===== config.mk =====
export PLATFORM = asap7
export DESIGN_NAME = piso_tx
export DESIGN_NICKNAME = d
export VERILOG_FILES = /design/src/rtl/piso_tx.sv
export SDC_FILE = /design/constraint.sdc
export NUM_CORES = 1
export LEC_CHECK = 0
export BUFFER_PORTS_ARGS = -buffer_cell BUFx2_ASAP7_75t_R
export CAP_MARGIN = 5
export CORE_UTILIZATION = 40
export CORNER = TC
export DETAILED_ROUTE_END_ITERATION = 7
export PLACE_DENSITY = 0.73
export SYNTH_ARGS = -nofsm -noshare
export SYNTH_HDL_FRONTEND = slang
export SYNTH_SLANG_ARGS = --single-unit

===== constraint.sdc =====
# times in ps, capacitances in fF
create_clock -name clk -period 229 [get_ports clk]
set_input_delay 22.9 -clock clk [delete_from_list [all_inputs] [get_ports clk]]
set_output_delay 22.9 -clock clk [all_outputs]
set_load 5 [all_outputs]

===== src/rtl/piso_tx.sv =====
// piso_tx: parallel-in serial-out transmitter with valid/ready word load and bit-rate enable.
// Optional even-parity trailer bit is built in when PISO_TX_PARITY_EN is defined.
module piso_tx #(
    parameter int WIDTH     = 4,
    parameter int MSB_FIRST = 1
) (
    input  logic             clk,
    input  logic             reset,
    input  logic [WIDTH-1:0] din,
    input  logic             din_valid,
    output logic             din_ready,
    input  logic             bit_en,
    output logic             d,
    output logic             v,
    output logic             sof,
    output logic             eof,
    output logic             busy
);
    localparam int            CW   = (WIDTH > 1) ? $clog2(WIDTH) : 1;
    localparam logic [CW-1:0] LAST = CW'(WIDTH - 1);

`ifdef PISO_TX_PARITY_EN
    typedef enum logic [1:0] {IDLE, SHIFT, PAR} state_t;
`else
    typedef enum logic [1:0] {IDLE, SHIFT} state_t;
`endif

    state_t           state, state_n;
    logic [WIDTH-1:0] shreg, shreg_n;
    logic [CW-1:0]    cnt, cnt_n;
    logic             d_n, v_n, sof_n, eof_n, busy_n;
    logic             accept;
    logic             cur_bit;
    logic [WIDTH-1:0] shifted;
`ifdef PISO_TX_PARITY_EN
    logic             par, par_n;
`endif

    always_comb begin
        if (MSB_FIRST != 0) begin
            cur_bit = shreg[WIDTH-1];
            shifted = {shreg[WIDTH-2:0], 1'b0};
        end else begin
            cur_bit = shreg[0];
            shifted = {1'b0, shreg[WIDTH-1:1]};
        end
    end

    // din_ready opens in IDLE and in the final enabled bit cycle so frames can stream back-to-back
    always_comb begin
        din_ready = 1'b0;
        case (state)
            IDLE:  din_ready = 1'b1;
`ifdef PISO_TX_PARITY_EN
            PAR:   din_ready = bit_en;
`else
            SHIFT: din_ready = bit_en && (cnt == LAST);
`endif
            default: din_ready = 1'b0;
        endcase
        if (reset) begin
            din_ready = 1'b0;
        end
    end

    assign accept = din_valid && din_ready;

    always_comb begin
        state_n = state;
        shreg_n = shreg;
        cnt_n   = cnt;
        d_n     = d;
        v_n     = 1'b0;
        sof_n   = 1'b0;
        eof_n   = 1'b0;
`ifdef PISO_TX_PARITY_EN
        par_n   = par;
`endif
        case (state)
            IDLE: begin
                if (accept) begin
                    shreg_n = din;
                    cnt_n   = '0;
                    state_n = SHIFT;
`ifdef PISO_TX_PARITY_EN
                    par_n   = ^din;
`endif
                end
            end
            SHIFT: begin
                if (bit_en) begin
                    d_n     = cur_bit;
                    v_n     = 1'b1;
                    sof_n   = (cnt == '0);
                    shreg_n = shifted;
                    cnt_n   = cnt + CW'(1);
                    if (cnt == LAST) begin
                        cnt_n = '0;
`ifdef PISO_TX_PARITY_EN
                        state_n = PAR;
`else
                        eof_n = 1'b1;
                        if (accept) begin
                            shreg_n = din;
                        end else begin
                            state_n = IDLE;
                        end
`endif
                    end
                end
            end
`ifdef PISO_TX_PARITY_EN
            PAR: begin
                if (bit_en) begin
                    d_n   = par;
                    v_n   = 1'b1;
                    eof_n = 1'b1;
                    if (accept) begin
                        shreg_n = din;
                        cnt_n   = '0;
                        par_n   = ^din;
                        state_n = SHIFT;
                    end else begin
                        state_n = IDLE;
                    end
                end
            end
`endif
            default: state_n = IDLE;
        endcase
        busy_n = (state_n != IDLE);
    end

    always_ff @(posedge clk) begin
        if (reset) begin
            state <= IDLE;
            shreg <= '0;
            cnt   <= '0;
            d     <= 1'b0;
            v     <= 1'b0;
            sof   <= 1'b0;
            eof   <= 1'b0;
            busy  <= 1'b0;
`ifdef PISO_TX_PARITY_EN
            par   <= 1'b0;
`endif
        end else begin
            state <= state_n;
            shreg <= shreg_n;
            cnt   <= cnt_n;
            d     <= d_n;
            v     <= v_n;
            sof   <= sof_n;
            eof   <= eof_n;
            busy  <= busy_n;
`ifdef PISO_TX_PARITY_EN
            par   <= par_n;
`endif
        end
    end

endmodule

==> results of run 1 <==
## flip-flops by register name, summed over array words and instances (netlist names)
register,count
v,1
eof,1
d,1
cnt,2
busy,1
sof,1
shreg,4
## final cells by class
type	count	area [µm²]	share of cell area [%]
Clock buffer	4	0.292	2.61
Inverter	15	0.773	6.91
Multi-Input combinational cell	42	4.78	42.8
Sequential cell	11	3.22	28.8
Tap cell	34	0.991	8.87
Timing Repair Buffer	15	1.12	10.0
## cells by family (layout without fill, tap and decap cells)
family / count (synthesis) / after routing / share of synthesized area, %
XOR/XNOR: 1 / 1 / 1.72
AO/OA/AOI/OAI: 14 / 14 / 19.6
AND/OR/NAND/NOR: 27 / 27 / 30.1
buffers and inverters: 18 / 34 / 14.1
flip-flops: 11 / 11 / 34.5
## through the flow
| stage | setup slack, ps | power (mW) |
|---|---|---|
| floorplan | 38.1 | 0.0905 |
| global placement | 26.1 | 0.0935 |
| detailed placement | 21.4 | 0.0937 |
| CTS | 3.01 | 0.130 |
| global route | 1.91 | 0.134 |
| finish | 10.3 | 0.129 |
## how the worst max path moves through the flow
stage	to
after floorplan	shreg[0]$_SDFFE_PP0P_
after CTS	din_ready
after global routing	din_ready
after global placement	shreg[2]$_SDFFE_PP0P_
final	din_ready
after detailed placement	shreg[1]$_SDFFE_PP0P_
## repair_timing
item                       CTS  global route
setup endpoints to repair    1             1
gates cloned                 0             0
gates resized for setup      0             2
pin swaps                    0             0
setup buffers                1             0
## synth_stat cells (2+ instances only)
cell,number
BUFx6f,2
INVx1,12
OA21x2,3
AOI221x1,3
OR3x2,4
DFFHQNx1,11
AND3x1,3
INVx4,2
AND2x2,7
AND4x1,5
AND4x2,3
AO21x1,5
## metal layers
layer / up-vias / routed length (µm) / global-route usage (%)
M7: - / 0 / 0
M6: 0 / 0 / 0
M5: 0 / 9 / 3.71
M4: 13 / 11 / 1.91
M3: 30 / 71 / 9.03
M2: 324 / 56 / 9.05
M1: 275 / - / -
## tightest hold or removal path: cells and delay by family
| family | cells | cell delay (ps) |
|---|---|---|
| compound gates | 1 | 10 |
| buf+inv | 2 | 26 |
## power groups by stage
stage	registers (mW)	logic [mW]	clock network, mW
global placement	0.0654	0.0281	0
detailed placement	0.0656	0.0282	0
finish	0.0634	0.0288	0.0369
global route	0.0636	0.0300	0.0401
CTS	0.0633	0.0288	0.0380
floorplan	0.0655	0.0250	0
==> run_results.csv, run 1 <==
group,metric,value,unit
drt,num_vias,642,
timing,period_needed,219,ps
synthesis,synth_fp_nets,79,
timing,slew_viol_final,0,
timing,fmax,4570,MHz
critical_path,worst-path-buf-inv,2,
synthesis,syn_avg_cell_area,0.131,µm²
critical_path,crit_fanout,4,
pwr,p_sw_share,28.4,%
critical_path,slowest_stage,"DFFHQNx1",
drt,drt_iter0_drc,10,
critical_path,startpoint,"cnt[1]$_SDFFE_PP0P_",
drt,drt_first_pass_iters,2,
cts,clock_path_buffers,2,
die,fp.dieW,6.82,µm
timing,rsz0062_at_grt,"no",
timing,timing_hold_violations_final,0,
final_layout,drive_gt1_share,54.0,%
pwr,seqPwrFrac,49.1,%
final_layout,finalNetCount,96,
cts,cts-root-buf,"BUFx2",
pwr,combinationalPowerShare,22.3,%
die,dieArea,46.5,µm²
global_route,grt_pass1_vias,630,
drt,ant_nets,0,
synthesis,yosys.area.top_type,"DFFHQNx1",
pwr,power_density,11500,nW/µm²
final_layout,area_growth,20.2,%
synthesis,synth_top_area_share,34.5,%
die,dieHeight,6.82,µm
final_layout,layoutNonFillerInstCount,121,
synthesis,synthDistinctLibCells,23,
final_layout,fin_area,11.2,µm²
final_layout,final_util,51.3,%
critical_path,reg2reg_from,"busy$_SDFF_PP0_",
critical_path,rrSetupSlack,25,ps
synthesis,yosysWarnings,1,
drt,wirelength,149,µm
critical_path,path_cells,"INVx2, AO31x2, AND2x2, BUFx2",
timing,fin_worst_skew,2.63,ps
pwr,vdd_ir_drop_max,3510,µV
global_route,grt_first_pass_wirelength,261,µm
cts,clock_latency,40,ps
die,core_area,21.8,µm²
synthesis,synth_area,9.30,µm²
critical_path,cp_top_family,"flip-flops",
final_layout,layout_common_cells,"BUFx2, INVx1, DFFHQNx1",
flow_run,maxCapViolCount,0,
synthesis,ys_seq_elements,11,
run_status,status,"finished clean",
timing,tightest_slew,44.5,ps
critical_path,r2r_end,"shreg[3]$_SDFFE_PP0P_",
placement,place_hpwl,110,µm
hold_path,holdPathEnd,"busy$_SDFF_PP0_",
hold_path,hold_depth,3,
cts,htree_num_levels,1,
timing,tns,0,ps
global_route,grt_use_total,4.78,%
cts,hold_buffers,0,
synthesis,yosys-top-cells-area,"DFFHQNx1, AND2x2, AOI221x1",
synthesis,synth-async-reset-ratio,0,%
synthesis,synth_flop_cell,"DFFHQNx1",
synthesis,synth-seq-area-share,34.5,%
timing,whs,1.49,ps
die,initial_utilization,42.6,%
critical_path,worstSetupPathType,"flop to output port",
cts,cts_tree,"built",
placement,dp_cells,116,
placement,gp_congestion,0.466,
hold_path,hold_start,"din_valid",
final_layout,nFillCells,134,
pwr,switching_power,36.7,µW
critical_path,reg2reg_depth,4,
pwr,p_int,92.4,µW
critical_path,crit_required,206,ps
critical_path,end_kind,"output port",
drt,routed_via_density,5.31,
critical_path,worst-path-stages,4,
pwr,p_leak,9.49,nW
drt,drc,0,
pwr,clkPwrFrac,28.6,%
placement,port_buffers,13,
cts,numCtsBuffers,3,
cts,clkSinkCount,11,
critical_path,cp.arrival,196,ps
die,ios,14,
global_route,grt-ovfl-total,0,
hold_path,holdCritPathClass,"input port to flop",
global_route,grt_max_degree,14,
die,rows,17,
final_layout,final_common_cell,"BUFx2",
timing,fin_crit_sh,95.5,%
timing,final-setup-viol-count,0,
synthesis,synth_cells,71,
cts,clk_pin_slew_worst_paths,22,ps
placement,place_area,10.8,µm²
final_layout,n_antenna_cell,0,
critical_path,critPathMaxStageDelay,67,ps
critical_path,cp-start-kind,"flop",
drt,wl_per_cell,1.23,µm
timing,timing.slew.headroom,86.1,%
No activity file was read; power rests on OpenSTA's default activity.
==> run 2, diff against run 1 <==
==> constraint.sdc (replaced) <==
# times in ps, capacitances in fF
create_clock -name clk -period 229 [get_ports clk]
set_input_delay 22.9 -clock clk [delete_from_list [all_inputs] [get_ports clk]]
set_output_delay 22.9 -clock clk [all_outputs]
set_load 10 [all_outputs]
==> run_results.csv, run 2 (synthesis gave the netlist of run 1 again) <==
group,metric,value,unit
placement,place_area,10.9,µm²
placement,place_hpwl,112,µm
flow_run,maxCapViolCount,0,
final_layout,n_antenna_cell,0,
die,rows,17,
pwr,vdd_ir_drop_max,3250,µV
die,core_area,21.8,µm²
placement,gp_congestion,0.467,
cts,cts_tree,"built",
hold_path,hold_start,"reset",
drt,num_vias,662,
placement,preCtsSetupSlack,18.4,ps
pwr,p_int,93.0,µW
global_route,grt_first_pass_wirelength,255,µm
critical_path,reg2reg_depth,5,
final_layout,area_growth,21.9,%
cts,cts-root-buf,"BUFx2",
run_status,status,"finished clean",
final_layout,nFillCells,128,
critical_path,slowest_stage,"DFFHQNx1",
drt,wl_per_cell,1.24,µm
global_route,grt_use_total,4.59,%
die,fp.dieW,6.82,µm
hold_path,holdCritPathClass,"input port to flop",
pwr,p_sw_share,29.9,%
final_layout,largest_register,"shreg",
final_layout,layoutNonFillerInstCount,123,
cts,clock_path_buffers,2,
global_route,grt_pass1_vias,618,
drt,drt_iter0_drc,8,
pwr,combinationalPowerShare,24.9,%
critical_path,cp_top_family,"flip-flops",
cts,numCtsBuffers,3,
final_layout,reg.largest.list,"shreg (4), cnt (2)",
critical_path,r2r_end,"shreg[1]$_SDFFE_PP0P_",
timing,rsz0062_at_grt,"no",
drt,wirelength,152,µm
cts,clock_latency,40,ps
pwr,switching_power,39.7,µW
cts,htree_num_levels,1,
timing,timing_hold_violations_final,0,
cts,hold_buffers,0,
critical_path,crit_required,206,ps
pwr,fin_total_pwr,133,µW
placement,dp_cells,117,
critical_path,critPathMaxStageDelay,55,ps
timing,fin_crit_sh,93.8,%
critical_path,crit_fanout,3,
timing,fin_worst_skew,2.56,ps
critical_path,path_cells,"INVx1, AO31x2, AND2x2, BUFx3",
critical_path,cp.arrival,192,ps
pwr,seqPwrFrac,47.3,%
final_layout,final_common_cell,"BUFx2",
drt,drc,0,
final_layout,largest_register_ffs,4,
hold_path,holdPathEnd,"busy$_SDFF_PP0_",
final_layout,fin_area,11.3,µm²
critical_path,cp-start-kind,"flop",
timing,tns,0,ps
placement,port_buffers,13,
pwr,power_density,11700,nW/µm²
hold_path,hold_depth,2,
timing,timing.slew.headroom,83.9,%
critical_path,end_kind,"output port",
timing,finalWorstSetupSlack,14.1,ps
die,dieHeight,6.82,µm
global_route,grt-ovfl-total,0,
die,dieArea,46.5,µm²
cts,clkSinkCount,11,
timing,tightest_slew,51.4,ps
drt,drt_first_pass_iters,2,
timing,slew_viol_final,0,
timing,final-setup-viol-count,0,
final_layout,finalNetCount,98,
timing,period_needed,215,ps
pwr,clkPwrFrac,27.8,%
final_layout,drive_gt1_share,52.8,%
cts,clk_pin_slew_worst_paths,22,ps
drt,routed_via_density,5.38,
pwr,p_leak,9.75,nW
critical_path,worstSetupPathType,"flop to output port",
global_route,grt_max_degree,14,
die,ios,14,
die,initial_utilization,42.6,%
drt,ant_nets,0,
timing,fmax,4650,MHz
critical_path,reg2reg_from,"busy$_SDFF_PP0_",
final_layout,layout_common_cells,"BUFx2, INVx1, DFFHQNx1",
critical_path,worst-path-buf-inv,2,
critical_path,rrSetupSlack,21,ps
## run 2: what timing repair did
item,4_1_cts,5_1_grt
endpoints found under the setup margin,1,0
resized for setup,1,0
setup buffers,2,0
## run 2: how the worst max path moves through the flow
stage               depth (start not counted)               endpoint  slack, ps                start
global route                                4              din_ready          8  cnt[0]$_SDFFE_PP0P_
floorplan                                   5  shreg[0]$_SDFFE_PP0P_         35      busy$_SDFF_PP0_
finish                                      4              din_ready         14  cnt[0]$_SDFFE_PP0P_
CTS                                         4              din_ready         15  cnt[0]$_SDFFE_PP0P_
global placement                            3              din_ready         22      busy$_SDFF_PP0_
detailed placement                          3              din_ready         18      busy$_SDFF_PP0_
## run 2: power groups by stage
stage               clock network (mW)  registers (mW)  logic [mW]
floorplan                            0          0.0655      0.0278
finish                          0.0369          0.0628      0.0330
global placement                     0          0.0654      0.0311
detailed placement                   0          0.0655      0.0311
CTS                             0.0371          0.0628      0.0331
global route                    0.0390          0.0629      0.0344
## run 2: area by class of cell
class / count / area, µm² / share of cell area [%]
Clock buffer: 4 / 0.292 / 2.57
Inverter: 15 / 0.758 / 6.68
Multi-Input combinational cell: 42 / 4.78 / 42.2
Sequential cell: 11 / 3.21 / 28.3
Tap cell: 34 / 0.991 / 8.74
Timing Repair Buffer: 17 / 1.31 / 11.6
## run 2: stage by stage
stage          hold WS [ps]  utilization [%]
6_report               5.75             52.0
5_1_grt                5.50             52.0
4_1_cts                4.94             52.0
3_5_place_dp           50.6             49.8
3_3_place_gp           51.3             49.8
2_1_floorplan          17.6                -
## run 2: metal layers
metal  global-route usage (%)  vias up  wire, µm
M1                          -      279         -
M2                       10.1      344        62
M3                       8.16       30        68
M4                       1.81        9        12
M5                       2.73        0         8
M6                          0        0         0
M7                          0        -         0
## run 2: worst register-to-register path, stage by stage (launching register included)
cell and delay (ps):
DFFHQNx1 59, BUFx3 27, INVx4 15, OR3x2 47, AND4x1 24, OR3x2 34
==> run 3, diff against run 2 <==
PLACE_DENSITY = 0.76   (was 0.73)
clock period = 170 ps   (was 229 ps; I/O delays follow)
==> run_results.csv, run 3 (synthesis gave the netlist of run 1 again) <==
group,metric,value,unit
critical_path,cp.arrival,238,ps
cts,cts-root-buf,"BUFx2",
die,core_area,21.8,µm²
timing,fin_crit_sh,118,%
drt,routed_via_density,5.33,
critical_path,endpoint,"shreg[2]$_SDFFE_PP0P_",
final_layout,largest_register,"shreg",
pwr,power_density,14700,nW/µm²
pwr,p_sw_share,29.5,%
critical_path,r2r_end,"shreg[2]$_SDFFE_PP0P_",
timing,timing.slew.headroom,84.2,%
global_route,grt_max_degree,9,
final_layout,layout_common_cells,"BUFx2, DFFHQNx1, INVx1, BUFx3, AND2x2",
final_layout,drive_gt1_share,60.4,%
global_route,grt-ovfl-total,0,
cts,numCtsBuffers,3,
final_layout,final_common_cell,"BUFx2",
timing,slew_viol_final,0,
drt,drc,0,
timing,whs,9.41,ps
drt,m4_length,14,µm
timing,rsz0062_at_grt,"yes",
global_route,grt_first_pass_wirelength,279,µm
cts,cts_tree,"built",
drt,wirelength,165,µm
timing,period_needed,200,ps
critical_path,reg2reg_depth,5,
cts,clock_path_buffers,2,
run_status,status,"finished, violations left",
critical_path,worstSetupPathType,"flop to flop",
pwr,clkPwrFrac,25.7,%
die,initial_utilization,42.6,%
critical_path,rrSetupSlack,-30,ps
drt,drt_iter0_drc,21,
cts,clk_pin_slew_worst_paths,21,ps
timing,final-setup-viol-count,12,
global_route,grt_pass1_vias,695,
final_layout,largest_register_ffs,4,
die,dieArea,46.5,µm²
die,dieHeight,6.82,µm
placement,place_hpwl,126,µm
placement,dp_cells,126,
timing,finalWorstSetupSlack,-30.1,ps
critical_path,cp-start-kind,"flop",
drt,drt_first_pass_iters,2,
drt,wl_per_cell,1.22,µm
die,ios,14,
critical_path,path_cells,"BUFx3, INVx4, OR3x2, AND4x1, OR3x2",
drt,route.m3.wl,80,µm
pwr,combinationalPowerShare,30.2,%
timing,tns,-261,ps
final_layout,area_growth,40.4,%
placement,port_buffers,13,
run_status,violations,"setup timing",
drt,wl_m2,62,µm
final_layout,finalNetCount,110,
global_route,grt_use_total,4.83,%
cts,clkSinkCount,11,
die,fp.dieW,6.82,µm
critical_path,slowest_stage,"DFFHQNx1",
timing,tightest_slew,50.6,ps
hold_path,holdCritPathClass,"input port to flop",
pwr,p_int,136,µW
placement,gp_congestion,0.475,
pwr,switching_power,56.6,µW
die,rows,17,
pwr,seqPwrFrac,44.1,%
cts,clock_latency,40,ps
final_layout,layoutNonFillerInstCount,135,
timing,fin_worst_skew,2.43,ps
drt,num_vias,719,
flow_run,maxCapViolCount,0,
pwr,p_leak,12.3,nW
final_layout,nFillCells,114,
cts,htree_num_levels,1,
critical_path,reg2reg_from,"busy$_SDFF_PP0_",
critical_path,critPathMaxStageDelay,62,ps
final_layout,final_util,59.9,%
critical_path,crit_required,208,ps
timing,fmax,5000,MHz
final_layout,n_antenna_cell,0,
critical_path,cp_common_cell,"OR3x2",
pwr,vdd_ir_drop_max,5350,µV
critical_path,crit_fanout,7,
pwr,fin_total_pwr,192,µW
final_layout,reg.largest.list,"shreg (4), cnt (2)",
drt,ant_nets,0,
critical_path,end_kind,"flop",
timing,timing_hold_violations_final,0,
critical_path,startpoint,"busy$_SDFF_PP0_",
==> run 3: worst min path at each step <==
| stage | endpoint | from | cells past startpoint |
|---|---|---|---|
| floorplan | busy$_SDFF_PP0_ | reset | 1 |
| global placement | busy$_SDFF_PP0_ | din_valid | 3 |
| detailed placement | busy$_SDFF_PP0_ | din_valid | 3 |
| CTS | cnt[0]$_SDFFE_PP0P_ | reset | 3 |
| global route | cnt[0]$_SDFFE_PP0P_ | reset | 3 |
| finish | cnt[0]$_SDFFE_PP0P_ | reset | 3 |
==> run 3: power groups by stage <==
stage	Sequential [mW]	Clock (mW)	Combinational (mW)
finish	0.0847	0.0494	0.0580
global route	0.0849	0.0528	0.0599
CTS	0.0847	0.0495	0.0562
detailed placement	0.0881	0	0.0493
global placement	0.0880	0	0.0488
floorplan	0.0882	0	0.0375
==> run 3: critical path, delay by kind of cell (launching register included) <==
kind,cells,cell delay [ps]
buf+inv,2,35
simple gates,3,100
flops,1,62
==> run 3: cell type report <==
class	count	area, µm²	share of cell area, %
Sequential cell	11	3.21	24.6
Tap cell	34	0.991	7.59
Inverter	15	0.787	6.03
Multi-Input combinational cell	43	4.99	38.2
Clock buffer	4	0.292	2.23
Timing Repair Buffer	28	2.80	21.4
==> run 3: routing by layer <==
layer / up-vias / GRT usage, % / share of wire [%]
M7: - / 0 / 0
M3: 36 / 9.31 / 48
M6: 0 / 0 / 0
M4: 10 / 1.53 / 8.5
M1: 304 / - / -
M5: 0 / 2.34 / 4.2
M2: 369 / 10.5 / 38
==> run 3: repair_timing <==
| item | 4_1_cts | 5_1_grt |
|---|---|---|
| setup buffers | 2 | 1 |
| hold endpoints to repair | 1 | 0 |
| resized for setup | 10 | 4 |
| hold buffers | 1 | 0 |
| cloned | 1 | 0 |
| pin swaps | 12 | 4 |
| endpoints found under the setup margin | 10 | 13 |
==> run 3: metrics by stage <==
step	cell area, µm²	setup WS [ps]
after CTS	12.8	-30.9
after global placement	11.8	-25.9
after floorplan	9.30	-22.0
after global routing	13.1	-35.9
final	13.1	-30.1
after detailed placement	11.8	-28.7
